<file path="config.mk">
export PLATFORM = ihp-sg13g2
export DESIGN_NAME = hazard_ctrl
export DESIGN_NICKNAME = d
export VERILOG_FILES = /design/src/rtl/hazard_pkg.sv /design/src/rtl/hazard_detect.sv /design/src/rtl/hazard_ctrl.sv
export SDC_FILE = /design/constraint.sdc
export NUM_CORES = 1
export LEC_CHECK = 0
export BUFFER_PORTS_ARGS = -buffer_cell sg13g2_buf_2
export CORE_ASPECT_RATIO = 1.4
export CORE_MARGIN = 18
export CORE_UTILIZATION = 33
export DETAILED_ROUTE_END_ITERATION = 8
export PLACE_DENSITY = 0.56
export SETUP_SLACK_MARGIN = 0.15
export SLEW_MARGIN = 20
export SYNTH_ARGS = -nofsm -noshare
export SYNTH_HDL_FRONTEND = slang
export SYNTH_HIERARCHICAL = 1
export SYNTH_SLANG_ARGS = --single-unit
</file>
<file path="constraint.sdc">
create_clock -name CLK -period 1.93 [get_ports CLK]
set_input_delay 0 -clock CLK [delete_from_list [all_inputs] [get_ports CLK]]
set_output_delay 0 -clock CLK [all_outputs]
set_load 0.03 [all_outputs]
</file>
<file path="src/rtl/hazard_pkg.sv">
// Shared types and constants for the pipeline hazard controller.
// Optional feature macro: HAZARD_FWD_EN (forwarding unit present).
package hazard_pkg;

   typedef logic [4:0] regbits_t;

   // Pipeline latch indices into the en/flush vectors
   localparam int IFID  = 0;
   localparam int IDEX  = 1;
   localparam int EXMEM = 2;
   localparam int MEMWB = 3;

   typedef enum logic [1:0] {
      RUN   = 2'd0,
      DWAIT = 2'd1,
      DDONE = 2'd2,
      HALT  = 2'd3
   } hz_state_t;

   // A source operand conflicts with a writer only when it is really read,
   // names the same register, and that register is not $zero.
   function automatic logic src_match(input logic use_f, input regbits_t src,
                                      input regbits_t dst);
      return use_f && (src == dst) && (dst != 5'd0);
   endfunction

endpackage

</file>
<file path="src/rtl/hazard_detect.sv">
// Source/destination register compare for the decode-stage instruction.
// HAZARD_FWD_EN defined: only a load in EX can stall (forwarding covers the
// rest). Undefined: any in-flight writer in EX, MEM or WB stalls decode.
module hazard_detect
   import hazard_pkg::*;
(
   input  logic [4:0] id_rs_i,
   input  logic [4:0] id_rt_i,
   input  logic       id_use_rs_i,
   input  logic       id_use_rt_i,
   input  logic       ex_regwr_i,
   input  logic       ex_memrd_i,
   input  logic [4:0] ex_wsel_i,
   input  logic       mem_regwr_i,
   input  logic [4:0] mem_wsel_i,
   input  logic       wb_regwr_i,
   input  logic [4:0] wb_wsel_i,
   output logic       raw_stall_o
);

   logic ex_hit;
   logic mem_hit;
   logic wb_hit;

   // Per-stage match of either decode source against that stage's destination
   always_comb begin
      ex_hit  = src_match(id_use_rs_i, id_rs_i, ex_wsel_i)
              | src_match(id_use_rt_i, id_rt_i, ex_wsel_i);
      mem_hit = src_match(id_use_rs_i, id_rs_i, mem_wsel_i)
              | src_match(id_use_rt_i, id_rt_i, mem_wsel_i);
      wb_hit  = src_match(id_use_rs_i, id_rs_i, wb_wsel_i)
              | src_match(id_use_rt_i, id_rt_i, wb_wsel_i);
   end

`ifdef HAZARD_FWD_EN
   // Load-use only: the loaded value is not available for forwarding yet
   logic unused_fwd_inputs;
   assign unused_fwd_inputs = mem_hit ^ wb_hit ^ mem_regwr_i ^ wb_regwr_i;
   assign raw_stall_o = ex_memrd_i & ex_regwr_i & ex_hit;
`else
   // No forwarding: wait until the writer has left WB, since the register
   // file does not bypass a same-cycle write to the read port
   logic unused_memrd;
   assign unused_memrd = ex_memrd_i;
   assign raw_stall_o = (ex_regwr_i & ex_hit)
                      | (mem_regwr_i & mem_hit)
                      | (wb_regwr_i & wb_hit);
`endif

endmodule

</file>
<file path="src/rtl/hazard_ctrl.sv">
// Pipeline controller: PC enable, latch enable/flush, cache-wait sequencing,
// halt and a saturating stall-cycle counter.
// Optional feature macro: HAZARD_FWD_EN (selects the hazard compare used).
module hazard_ctrl
   import hazard_pkg::*;
#(
   parameter int CNT_W = 32
) (
   input  logic             CLK,
   input  logic             nRST,
   input  logic             ihit,
   input  logic             dhit,
   input  logic             mem_ren,
   input  logic             mem_wen,
   input  logic [4:0]       id_rs,
   input  logic [4:0]       id_rt,
   input  logic             id_use_rs,
   input  logic             id_use_rt,
   input  logic             ex_regwr,
   input  logic             ex_memrd,
   input  logic [4:0]       ex_wsel,
   input  logic             mem_regwr,
   input  logic [4:0]       mem_wsel,
   input  logic             wb_regwr,
   input  logic [4:0]       wb_wsel,
   input  logic             br_taken,
   input  logic             halt,
   output logic             pc_en,
   output logic [3:0]       en,
   output logic [3:0]       flush,
   output logic             mem_hold,
   output logic             halted,
   output logic [CNT_W-1:0] stall_cnt,
   output logic [1:0]       dbg_state
);

   hz_state_t        state_q, state_d;
   logic [CNT_W-1:0] stall_cnt_q, stall_cnt_d;
   logic             memop;
   logic             advance;
   logic             raw_stall;

   hazard_detect u_detect (
      .id_rs_i     (id_rs),
      .id_rt_i     (id_rt),
      .id_use_rs_i (id_use_rs),
      .id_use_rt_i (id_use_rt),
      .ex_regwr_i  (ex_regwr),
      .ex_memrd_i  (ex_memrd),
      .ex_wsel_i   (ex_wsel),
      .mem_regwr_i (mem_regwr),
      .mem_wsel_i  (mem_wsel),
      .wb_regwr_i  (wb_regwr),
      .wb_wsel_i   (wb_wsel),
      .raw_stall_o (raw_stall)
   );

   // The pipeline moves when the fetch word is here and the MEM access (if any)
   // has completed, either this cycle or earlier (DDONE).
   assign memop   = mem_ren | mem_wen;
   assign advance = ihit & (~memop | dhit | (state_q == DDONE)) & (state_q != HALT);

   // Next-state logic for the cache-wait / halt sequencer
   always_comb begin
      state_d = state_q;
      case (state_q)
         RUN: begin
            if (memop && !dhit)
               state_d = DWAIT;
            else if (memop && dhit && !ihit)
               state_d = DDONE;
            else if (advance && halt)
               state_d = HALT;
         end
         DWAIT: begin
            if (dhit && ihit)
               state_d = halt ? HALT : RUN;
            else if (dhit)
               state_d = DDONE;
         end
         DDONE: begin
            if (ihit)
               state_d = halt ? HALT : RUN;
         end
         HALT:    state_d = HALT;
         default: state_d = RUN;
      endcase
   end

   // Enable/flush decode; branch squashes the stalled instruction, so it wins
   always_comb begin
      pc_en    = 1'b0;
      en       = 4'b0000;
      flush    = 4'b0000;
      mem_hold = 1'b0;
      halted   = 1'b0;
      if (nRST) begin
         mem_hold = (state_q == DDONE);
         halted   = (state_q == HALT);
         if (advance) begin
            if (br_taken) begin
               pc_en       = 1'b1;
               en          = 4'b1111;
               flush[IFID] = 1'b1;
               flush[IDEX] = 1'b1;
            end else if (raw_stall) begin
               en[IDEX]    = 1'b1;
               en[EXMEM]   = 1'b1;
               en[MEMWB]   = 1'b1;
               flush[IDEX] = 1'b1;
            end else begin
               pc_en = 1'b1;
               en    = 4'b1111;
            end
         end
      end
   end

   // Stall counter: cycles without a PC update outside HALT, saturating
   always_comb begin
      stall_cnt_d = stall_cnt_q;
      if ((state_q != HALT) && !pc_en && (stall_cnt_q != {CNT_W{1'b1}}))
         stall_cnt_d = stall_cnt_q + {{(CNT_W-1){1'b0}}, 1'b1};
   end

   // State and counter registers; reset abandons any pending cache wait
   always_ff @(posedge CLK or negedge nRST) begin
      if (!nRST) begin
         state_q     <= RUN;
         stall_cnt_q <= '0;
      end else begin
         state_q     <= state_d;
         stall_cnt_q <= stall_cnt_d;
      end
   end

   assign stall_cnt = stall_cnt_q;
   assign dbg_state = state_q;

endmodule

</file>
Word level (Yosys, flattened, before mapping) --
Index checks and enable logic that the tools add are counted.
Word-level totals: register bits after elaboration 34, input port bits 39, output and inout port bits 45, word-level logic and storage cells 80
Cells by class: add/subtract/negate cells 1, equality and inequality tests 14, multiplexer cells 22, bitwise operators 14, reduce and logical (&&, ||, !) cells 27
Operator list (count):
- adder 32 x 1 -> 32 bit (second input constant) | 1
- != test 32 bit (second input constant) | 1
- equality test 5 bit | 6
- logical AND 1 bit | 19
- two-way mux 2 bit | 9
- nonzero test 5 bit | 3
- two-way mux 1 bit | 10
- two-way mux 4 bit | 2
- OR 1 bit | 8
- case mux 2 bit (4 select lines) | 1
- bitwise AND 1 bit | 5
- equality test 2 bit (second input constant) | 2
- != test 2 bit (second input constant) | 2
- != test 4 bit (second input constant) | 1
- zero test 1 bit | 3
- != test 3 bit (second input constant) | 1
- AND reduction 3 bit | 1
- equality test 2 x 1 -> 1 bit (second input constant) | 1
- zero test 2 bit | 1
- inverter 1 bit | 1

Longest topological paths before layout --
Gate-level depths: netlist (run 1).
depth after elaboration 14, depth in mapped cells 11, gate-level depth less buffers 10

Cells and area by module --
Netlist (run 1), hierarchy kept.
Modules (own cells, without submodules):
- hazard_ctrl | times used 1, cells an instance 195, area an instance 3354.8 um^2, seq. area each 1665.6 um^2
- hazard_detect | times used 1, cells an instance 52, area an instance 720.3 um^2, seq. area each 0.0 um^2

Worst setup path after synthesis (run 1) --
No wires, ideal clock.
kind register -> output, from register state_q[1], in the netlist dbg_state[1], to output port en[0], arrival time 1.650 ns, required time 1.930 ns, slack 0.280 ns, stages on the path, launching flop included 7, buffers on the path 2, cell sequence dfrbpq_1 -> buf_1 -> inv_1 -> and2_1 -> a221oi_1 -> nor2b_1 -> buf_1
Between the ends: cells in the longest elaborated chain, start to end 6, elaborated cells on any way between the ends 7, classes of those cells eq/ne (2); mux (2); bitwise (3)
Ends and longest elaborated chain:
- start: declaration | line hazard_ctrl.sv:37 | hz_state_t state_q, state_d;
- start signal: assignment | line hazard_ctrl.sv:132 | state_q <= state_d;
- equality test 2 bit | line hazard_ctrl.sv:61 | assign advance = ihit & (~memop | dhit | (state_q == DDONE)) & (state_q != HALT);
- OR 1 bit | line hazard_ctrl.sv:61
- bitwise AND 1 bit | line hazard_ctrl.sv:61
- bitwise AND 1 bit * | line hazard_ctrl.sv:61
- two-way mux 4 bit * | line hazard_ctrl.sv:100 | if (advance) begin
- two-way mux 4 bit * | line hazard_ctrl.sv:97 | if (nRST) begin
- end: declaration | line hazard_ctrl.sv:29 | output logic [3:0] en,
Every way passes the cells marked *; elsewhere a longest branch is shown, timed or not.

Worst setup path in the final report (run 1) --
from input port id_rt[4], to register stall_cnt_q[11], in the netlist stall_cnt[11]
Between the ends: cells in the longest elaborated chain, start to end 14, elaborated cells on any way between the ends 24, classes of those cells eq/ne (3); mux (4); bitwise (8); reduce/logical (9)
Ends and longest elaborated chain:
- start: declaration | line hazard_ctrl.sv:16 | input logic [4:0] id_rt,
- equality test 5 bit | line hazard_pkg.sv:24 | return use_f && (src == dst) && (dst != 5'd0);
- logical AND 1 bit (2 in series) | line hazard_pkg.sv:24
- OR 1 bit, on equally long branches | line hazard_detect.sv:28, hazard_detect.sv:30
- bitwise AND 1 bit, on equally long branches | line hazard_detect.sv:45, hazard_detect.sv:46
- OR 1 bit | line hazard_detect.sv:46 | | (mem_regwr_i & mem_hit)
- OR 1 bit * | line hazard_detect.sv:47 | | (wb_regwr_i & wb_hit);
- via raw_stall | line hazard_ctrl.sv:41 | logic raw_stall;
- two-way mux 1 bit * | line hazard_ctrl.sv:106 | end else if (raw_stall) begin
- two-way mux 1 bit * | line hazard_ctrl.sv:101 | if (br_taken) begin
- two-way mux 1 bit * | line hazard_ctrl.sv:100
- two-way mux 1 bit * | line hazard_ctrl.sv:97
- zero test 1 bit * | line hazard_ctrl.sv:122 | if ((state_q != HALT) && !pc_en && (stall_cnt_q != {CNT_W{1'b1}}))
- logical AND 1 bit * (2 in series) | line hazard_ctrl.sv:122
- end signal: assignment | line hazard_ctrl.sv:133 | stall_cnt_q <= stall_cnt_d;
- end: declaration | line hazard_ctrl.sv:38 | logic [CNT_W-1:0] stall_cnt_q, stall_cnt_d;
The timed path passes the listed nets; every way through them passes the cells marked *. A chain may end at the register's enable or synchronous reset.

==> impl_metrics.env, run 1 <==
export IMPL_outcome="completed"
export IMPL_tightest_slew_ns=0.3773
export IMPL_first_iter_violations=133
export IMPL_end_kind="flop"
export IMPL_p_per_area_nw_per_um2=356.0
export IMPL_rsz0062_at_grt="false"
export IMPL_cts_buffers=9
export IMPL_p_leak_nw=454.2
export IMPL_core_um2=12030
export IMPL_critPathMaxFanout=7
export IMPL_die_height_um=167.5
export IMPL_required_ns=2.04
export IMPL_syn2layout_area_growth_pct=23.55
export IMPL_grt_usage_pct=6.045
export IMPL_portBuffers=80
export IMPL_hold_class="input pin to flop"
export IMPL_synth_top_area_share_pct=40.87
export IMPL_gp_congestion=0.5827
export IMPL_clock_latency_ns=0.23
export IMPL_synth_area_leaders="dfrbpq_1, xnor2_1, xor2_1"
export IMPL_synth_area_leader_cell="dfrbpq_1"
export IMPL_io_pins=84
export IMPL_post_route_util_pct=41.86
export IMPL_routedWlPerCell_um=26.66
export IMPL_place_inst=331
export IMPL_antenna_cells=0
export IMPL_routed_via_density=5.754
export IMPL_synth_common_cells="dfrbpq_1, xnor2_1, nand3_1"
export IMPL_dieArea_um2=21760
export IMPL_dp_hpwl_um=7741
export IMPL_die_w_um=129.9
export IMPL_clock_sinks=34
export IMPL_taps=0
export IMPL_cts_path_max_buffers=2
export IMPL_ant_nets=0
export IMPL_drive_gt1_share_pct=27.14
export IMPL_period_minus_slack_ns=1.651
export IMPL_drv_slew=0
export IMPL_post_place_ws_ns=0.03765
export IMPL_ys_types=28
export IMPL_post_route_period_util_pct=85.52
export IMPL_yosysMostFrequentCell="dfrbpq_1"
export IMPL_wirelength_um=9332
export IMPL_arrival_ns=1.76
export IMPL_rows=34
export IMPL_worst_slack_ns=0.2794
export IMPL_cts_tree="done"
export IMPL_synth_cells=247
export IMPL_hold_viol=0
export IMPL_drv_cap=0
export IMPL_yosysSeqAreaShare_pct=40.87
export IMPL_critPathLaunchType="input pin"
export IMPL_cts_root_buffer="buf_4"
export IMPL_initial_core_util_pct=33.88
export IMPL_grt_pass1_vias=2068
export IMPL_drc=0
export IMPL_nNetsFinal=385
export IMPL_ys_ff_latch=34
export IMPL_clk_pin_slew_worst_paths_ns=0.04
export IMPL_vias=2014
export IMPL_setup_viol=0
export IMPL_netlist_area_um2=4075
export IMPL_slew_limit_headroom_pct=84.95
export IMPL_cts_resized=0
export IMPL_grt_max_degree=9
export IMPL_synth_warnings=4
export IMPL_fin_tns_setup_ns=0
export IMPL_instances_no_fill=350
export IMPL_worstSetupPathType="input pin to flop"
export IMPL_clock_skew_final_ns=0.005471
export IMPL_synth_flop_cell="dfrbpq_1"
export IMPL_drv_fanout=0
export IMPL_grt_overflow=0
export IMPL_antenna_found_initial=0
export IMPL_ir_drop_uv=2351
export IMPL_grt_pass1_wl_um=14470
export IMPL_clock_fmax_ghz=0.6058
export IMPL_syn_avg_cell_area_um2=16.50
export IMPL_drtPass1Iterations=4
export IMPL_cts_max_level=3
[per-stage QoR]
stage | hold WS [ns] | area [um2] | power [W]
6_report | 0.04512 | 5035 | 0.001792
5_1_grt | 0.04314 | 5035 | 0.001875
4_1_cts | 0.02894 | 5020 | 0.001808
3_5_place_dp | 0.2068 | 4824 | 0.001443
3_3_place_gp | 0.2027 | 4824 | 0.001439
2_1_floorplan | 0.09701 | 4082 | 0.001288
[path summary, 6_finish.rpt]
check	slack, ns	from	endpoint	cells after the start
setup / recovery	0.28	id_rt[4]	stall_cnt[11]	13
hold / removal	0.05	dhit	dbg_state[1]	3
setup reg to reg	0.39	stall_cnt[16]	stall_cnt[19]	6
hold reg to reg	0.30	stall_cnt[31]	stall_cnt[31]	1
max in group asynchronous	0.95	nRST	stall_cnt[21]	5
min in group asynchronous	0.19	nRST	stall_cnt[1]	2
[per-layer routing]
metal   global-route usage [%]  wire length (um)
Metal2                   16.93              5349
Metal3                   8.413              3776
Metal4                       0               206
Metal5                       0                 0
[area by class of cell]
class	instances	area, um2
clock buffer	9	130.6
clock inverter	6	32.66
fill	779	6995
inverter	9	48.99
multi-input combinational	192	2268
sequential	34	1666
tie	2	14.52
timing repair buffer	98	874.5
[cells by family after synthesis]
kind of cell              share of synthesized area, %
buffers and inverters                            3.295
muxes                                            1.781
other                                           0.1781
xor gates and xnor gates                         19.59
AOI/OAI and AO/OA                                6.499
DFF                                              40.87
and+or+nand+nor                                  27.78
[sequential cells by signal, indices dropped and copies added (netlist names)]
register   flops
dbg_state      2
stall_cnt     32
[layout by cell type, fill, tap and decap left out, drive strengths merged, types with 4 or more instances in the layout]
master and n:
nand4 19, o21ai 9, xor2 25, dfrbpq 34, nand3 26, and4 5
a221oi 5, nor4 9, buf 105, mux2 4, nand2 12, xnor2 30
inv 15, and3 7, nor2 8, a21oi 7, and2 7
[critical path, stage by stage]
cell and delay (ns):
buf_2 0.09, xor2_1 0.12, nor4_2 0.15, nand3_1 0.10, a21oi_1 0.11, or3_1 0.14, nor2b_1 0.16, o21ai_1 0.17
buf_1 0.11, a221oi_1 0.15, buf_1 0.18, nand4_1 0.16, xnor2_1 0.11
[report_power, final]
| part | switching (W) | internal [W] |
|---|---|---|
| combinational | 0.000203 | 0.000141 |
| clock | 0.000173 | 0.000180 |
| sequential | 0.0000642 | 0.00103 |
| total | 0.000441 | 0.00135 |
[what timing repair did]
action,4_1_cts,5_1_grt
hold buffers,2,0
setup buffers,0,2
endpoints found under the setup margin,0,4
endpoints found under the hold margin,1,0
No activity file was read; power rests on OpenSTA's default activity.
==> run 2, diff against run 1 <==
Settings changed: PLACE_DENSITY 0.56 to default, PLACE_DENSITY_LB_ADDON from default to 0.25.
==> impl_metrics.env, run 2 (synthesis results as in run 1) <==
export IMPL_outcome="completed"
export IMPL_cts_buffers=9
export IMPL_rr_worst_depth=5
export IMPL_ir_drop_uv=2844
export IMPL_drv_slew=0
export IMPL_syn2layout_area_growth_pct=23.86
export IMPL_period_minus_slack_ns=1.613
export IMPL_cts_root_buffer="buf_4"
export IMPL_core_um2=12030
export IMPL_use_metal4_pct=0
export IMPL_grt_max_degree=9
export IMPL_antenna_cells=0
export IMPL_clock_latency_ns=0.23
export IMPL_gp_congestion=0.5830
export IMPL_pwr_share_clk_pct=20.1
export IMPL_rr_startpoint="stall_cnt[16]"
export IMPL_setup_viol=0
export IMPL_taps=0
export IMPL_grt_pass1_vias=2137
export IMPL_antenna_found_initial=0
export IMPL_vias=2015
export IMPL_post_route_util_pct=41.96
export IMPL_routed_via_density=5.757
export IMPL_arrival_ns=1.71
export IMPL_swShare_pct=24.84
export IMPL_cts_max_level=3
export IMPL_slew_limit_headroom_pct=83.45
export IMPL_p_per_area_nw_per_um2=355.9
export IMPL_layout_commonest_cell="buf_2"
export IMPL_place_inst=332
export IMPL_r2r_slack_ns=0.36
export IMPL_hold_class="input pin to flop"
export IMPL_end_kind="flop"
export IMPL_wirelength_um=9280
export IMPL_hold_viol=0
export IMPL_holdCritStartpoint="dhit"
export IMPL_netSwitchingPower_w=0.0004462
export IMPL_dieArea_um2=21760
export IMPL_total_power_w=0.001797
export IMPL_critPathLaunchType="input pin"
export IMPL_top_usage_layer="Metal2"
export IMPL_rsz0062_at_grt="false"
export IMPL_r2r_end="stall_cnt[29]"
export IMPL_hold_depth=3
export IMPL_drive_gt1_share_pct=27.43
export IMPL_p_leak_nw=459.7
export IMPL_initial_core_util_pct=33.88
export IMPL_die_height_um=167.5
export IMPL_cts_setup_buffers=0
export IMPL_drtPass1Iterations=4
export IMPL_p_int_w=0.001350
export IMPL_clk_pin_slew_worst_paths_ns=0.04
export IMPL_io_pins=84
export IMPL_grt_overflow=0
export IMPL_drv_fanout=0
export IMPL_cts_tree="done"
export IMPL_dp_hpwl_um=7585
export IMPL_first_iter_violations=105
export IMPL_largest_register_ff_count=32
export IMPL_grt_pass1_wl_um=14490
export IMPL_layout_common_cells="buf_2, dfrbpq_1, xnor2_1"
export IMPL_routedWlPerCell_um=26.51
export IMPL_instances_no_fill=350
export IMPL_required_ns=2.03
export IMPL_clock_skew_final_ns=0.01092
export IMPL_drc=0
export IMPL_critPathMaxFanout=7
export IMPL_die_w_um=129.9
export IMPL_nNetsFinal=385
export IMPL_grt_use_metal2_pct=16.62
export IMPL_portBuffers=80
export IMPL_clock_sinks=34
export IMPL_cts_path_max_buffers=2
export IMPL_post_route_period_util_pct=83.55
export IMPL_seqPwrFrac_pct=60.9
export IMPL_fin_tns_setup_ns=0
export IMPL_worstSetupPathType="input pin to flop"
export IMPL_drv_cap=0
export IMPL_hold_end="dbg_state[1]"
export IMPL_combPwrFrac_pct=19.1
export IMPL_tightest_slew_ns=0.4151
export IMPL_rows=34
export IMPL_ant_nets=0
export IMPL_grt_usage_pct=6.003
export IMPL_clock_fmax_ghz=0.6201
export IMPL_metal3_usage_pct=8.493
run 2: cell types whose count changed in the layout (fill, tap and decap cells not counted), sizes merged:
cell         previous run  this run
dlygate4sd3             2         3
buf                   105       104
run 2: layer usage:
metal | wire, um | part of all wire [%]
Metal5 | 0 | 0
Metal4 | 46 | 0.50
Metal2 | 5381 | 58
Metal3 | 3853 | 42
run 2: metrics by stage:
stage / area, um2 / setup slack, ns / hold WS, ns
after global routing: 5048 / 0.1712 / 0.02899
after floorplan: 4082 / 0.2799 / 0.09701
final: 5048 / 0.3175 / 0.04117
after detailed placement: 4832 / 0.1011 / 0.2059
after global placement: 4832 / 0.1555 / 0.2049
after CTS: 5044 / 0.3040 / 0.03228
run 2: worst max-delay path, stage by stage:
cell and delay (ns):
buf_2 0.09, xor2_1 0.12, nor4_2 0.14, nand3_1 0.10, a21oi_1 0.11, or3_1 0.13
nor2b_1 0.13, o21ai_1 0.17, a221oi_1 0.24, buf_1 0.19, nand4_1 0.17, xnor2_1 0.13
run 2: final cells by class:
type	instances	area [um2]
Fill cell	761	6982
Tie cell	2	14.52
Clock inverter	6	32.66
Clock buffer	9	130.6
Inverter	9	48.99
Multi-Input combinational cell	192	2272
Sequential cell	34	1666
Timing Repair Buffer	98	883.6
run 2: how the worst max path moves through the flow:
| stage | startpoint | endpoint |
|---|---|---|
| floorplan | dbg_state[1] | en[0] |
| global placement | id_rs[1] | stall_cnt[17] |
| detailed placement | id_rt[4] | stall_cnt[17] |
| CTS | stall_cnt[16] | stall_cnt[17] |
| global route | id_rs[1] | stall_cnt[17] |
| finish | id_rt[4] | stall_cnt[17] |
run 2: what timing repair did:
action	in CTS	in global routing
endpoints found under the setup margin	0	3
endpoints found under the hold margin	2	0
hold buffers	3	0
gates resized for setup	0	1
run 2: power by group through the flow:
stage	Combinational [W]	Sequential [W]	Clock, W
floorplan	0.000144	0.00114	0
global placement	0.000335	0.00111	0
detailed placement	0.000339	0.00111	0
CTS	0.000346	0.00109	0.000375
global route	0.000370	0.00111	0.000402
finish	0.000343	0.00109	0.000360
==> run 3, diff against run 2 <==
Clock period 1.93 ns to 1.6 ns, I/O delays scaled along.
==> impl_metrics.env, run 3 (synthesis results as in run 1) <==
export IMPL_outcome="completed"
export IMPL_ant_nets=0
export IMPL_dieArea_um2=21760
export IMPL_worstSetupPathType="input pin to flop"
export IMPL_clock_fmax_ghz=0.7056
export IMPL_drv_cap=0
export IMPL_top_layer="Metal4"
export IMPL_rows=34
export IMPL_rr_startpoint="stall_cnt[6]"
export IMPL_vias=2159
export IMPL_worst_slack_ns=0.1828
export IMPL_cp_num_buf_inv=3
export IMPL_cp_num_cells=13
export IMPL_grt_pass1_wl_um=14930
export IMPL_end_kind="flop"
export IMPL_wl_metal2_um=5707
export IMPL_setup_viol=0
export IMPL_p_int_w=0.001668
export IMPL_gp_congestion=0.5877
export IMPL_routed_via_density=5.804
export IMPL_critPathLaunchType="input pin"
export IMPL_total_power_w=0.002208
export IMPL_taps=0
export IMPL_antenna_found_initial=0
export IMPL_required_ns=1.71
export IMPL_cts_buffers=9
export IMPL_drive_gt1_share_pct=29.57
export IMPL_drv_fanout=0
export IMPL_n_fill_cell=728
export IMPL_dp_hpwl_um=7961
export IMPL_die_w_um=129.9
export IMPL_period_minus_slack_ns=1.417
export IMPL_p_per_area_nw_per_um2=404.9
export IMPL_cts_path_max_buffers=2
export IMPL_antenna_cells=0
export IMPL_drv_slew=0
export IMPL_post_place_ws_ns=-0.1006
export IMPL_largest_register_ff_count=32
export IMPL_syn2layout_area_growth_pct=33.84
export IMPL_whs_ns=0.02030
export IMPL_combPwrFrac_pct=21.4
export IMPL_grt_overflow=0
export IMPL_clock_sinks=34
export IMPL_clock_latency_ns=0.23
export IMPL_swShare_pct=24.46
export IMPL_drc=0
export IMPL_initial_core_util_pct=33.88
export IMPL_cts_tree="done"
export IMPL_io_pins=84
export IMPL_seqPwrFrac_pct=59.4
export IMPL_routedWlPerCell_um=26.66
export IMPL_slowest_stage="a221oi_1"
export IMPL_cp_cell_sequence="buf_4 > xor2_1 > nor4_2 > nand3_1 > a21oi_1 > or3_1 > nor2b_2 > o21ai_1 > a221oi_1 > buf_4 > buf_8 > nand3_1 > xnor2_1"
export IMPL_hold_viol=0
export IMPL_instances_no_fill=372
export IMPL_p_leak_nw=442.7
export IMPL_critPathMaxFanout=8
export IMPL_slew_limit_headroom_pct=89.92
export IMPL_grt_usage_pct=6.193
export IMPL_cts_root_buffer="buf_4"
export IMPL_netSwitchingPower_w=0.0005401
export IMPL_wl_metal3_um=4052
export IMPL_layout_common_cells="buf_2, dfrbpq_1, xnor2_1, buf_1, nand3_1"
export IMPL_grt_pass1_vias=2178
export IMPL_rsz0062_at_grt="true"
export IMPL_tightest_slew_ns=0.2528
export IMPL_arrival_ns=1.52
export IMPL_first_iter_violations=73
export IMPL_layout_commonest_cell="buf_2"
export IMPL_critPathLaunch="id_rs[1]"
export IMPL_place_inst=350
export IMPL_pwr_share_clk_pct=19.1
export IMPL_portBuffers=80
export IMPL_die_height_um=167.5
export IMPL_post_route_period_util_pct=88.57
export IMPL_core_um2=12030
export IMPL_critical_path_max_stage_delay_ns=0.20
export IMPL_wirelength_um=9918
export IMPL_cts_max_level=3
export IMPL_grt_max_degree=9
export IMPL_nNetsFinal=407
export IMPL_route_metal4_wl_um=157
export IMPL_hold_class="input pin to asynchronous set/reset pin"
export IMPL_critPathTopFamily="simple AND/OR/NAND/NOR gates"
export IMPL_drtPass1Iterations=4
export IMPL_rr_worst_depth=7
export IMPL_clk_pin_slew_worst_paths_ns=0.04
export IMPL_clock_skew_final_ns=0.005433
export IMPL_ir_drop_uv=5402
[run 3: worst paths after layout]
kind,to,slack [ns]
max reg2reg,stall_cnt[15],0.28
min reg2reg,stall_cnt[31],0.29
max in group asynchronous,stall_cnt[11],1.13
min,stall_cnt[14],0.02
min in group CLK,dbg_state[1],0.04
max,stall_cnt[15],0.18
[run 3: final cells by class]
type | count | area, um2 | share of cell area [%]
Multi-Input combinational cell | 192 | 2319 | 42.51
Sequential cell | 34 | 1666 | 30.54
Timing Repair Buffer | 120 | 1243 | 22.79
Clock buffer | 9 | 130.6 | 2.395
Inverter | 9 | 48.99 | 0.8982
Clock inverter | 6 | 32.66 | 0.5988
Tie cell | 2 | 14.52 | 0.2661
[run 3: per-stage QoR]
stage / utilization [%] / setup TNS [ns] / area (um2)
6_report: 45.34 / 0 / 5454
5_1_grt: 45.34 / 0 / 5454
3_3_place_gp: 41.70 / -1.005 / 5017
4_1_cts: 43.42 / 0 / 5224
2_1_floorplan: - / 0 / 4122
3_5_place_dp: 41.70 / -1.434 / 5017
[run 3: power groups by stage]
| stage | combinational [W] | sequential, W | clock (W) |
|---|---|---|---|
| global route | 0.000513 | 0.00132 | 0.000474 |
| global placement | 0.000444 | 0.00132 | 0 |
| detailed placement | 0.000447 | 0.00133 | 0 |
| CTS | 0.000457 | 0.00131 | 0.000442 |
| finish | 0.000473 | 0.00131 | 0.000423 |
| floorplan | 0.000185 | 0.00138 | 0 |
[run 3: routing by layer]
metal | GRT usage, % | vias up
Metal1 | - | 1156
Metal3 | 8.829 | 27
Metal4 | 0 | 0
Metal2 | 17.06 | 976
Metal5 | 0 | -
[run 3: repair_timing]
item,4_1_cts,5_1_grt
endpoints found under the hold margin,1,0
pin swaps,1,27
resized for setup,1,17
gates cloned,0,0
hold buffers,2,0
endpoints found under the setup margin,9,28
setup buffers,0,5
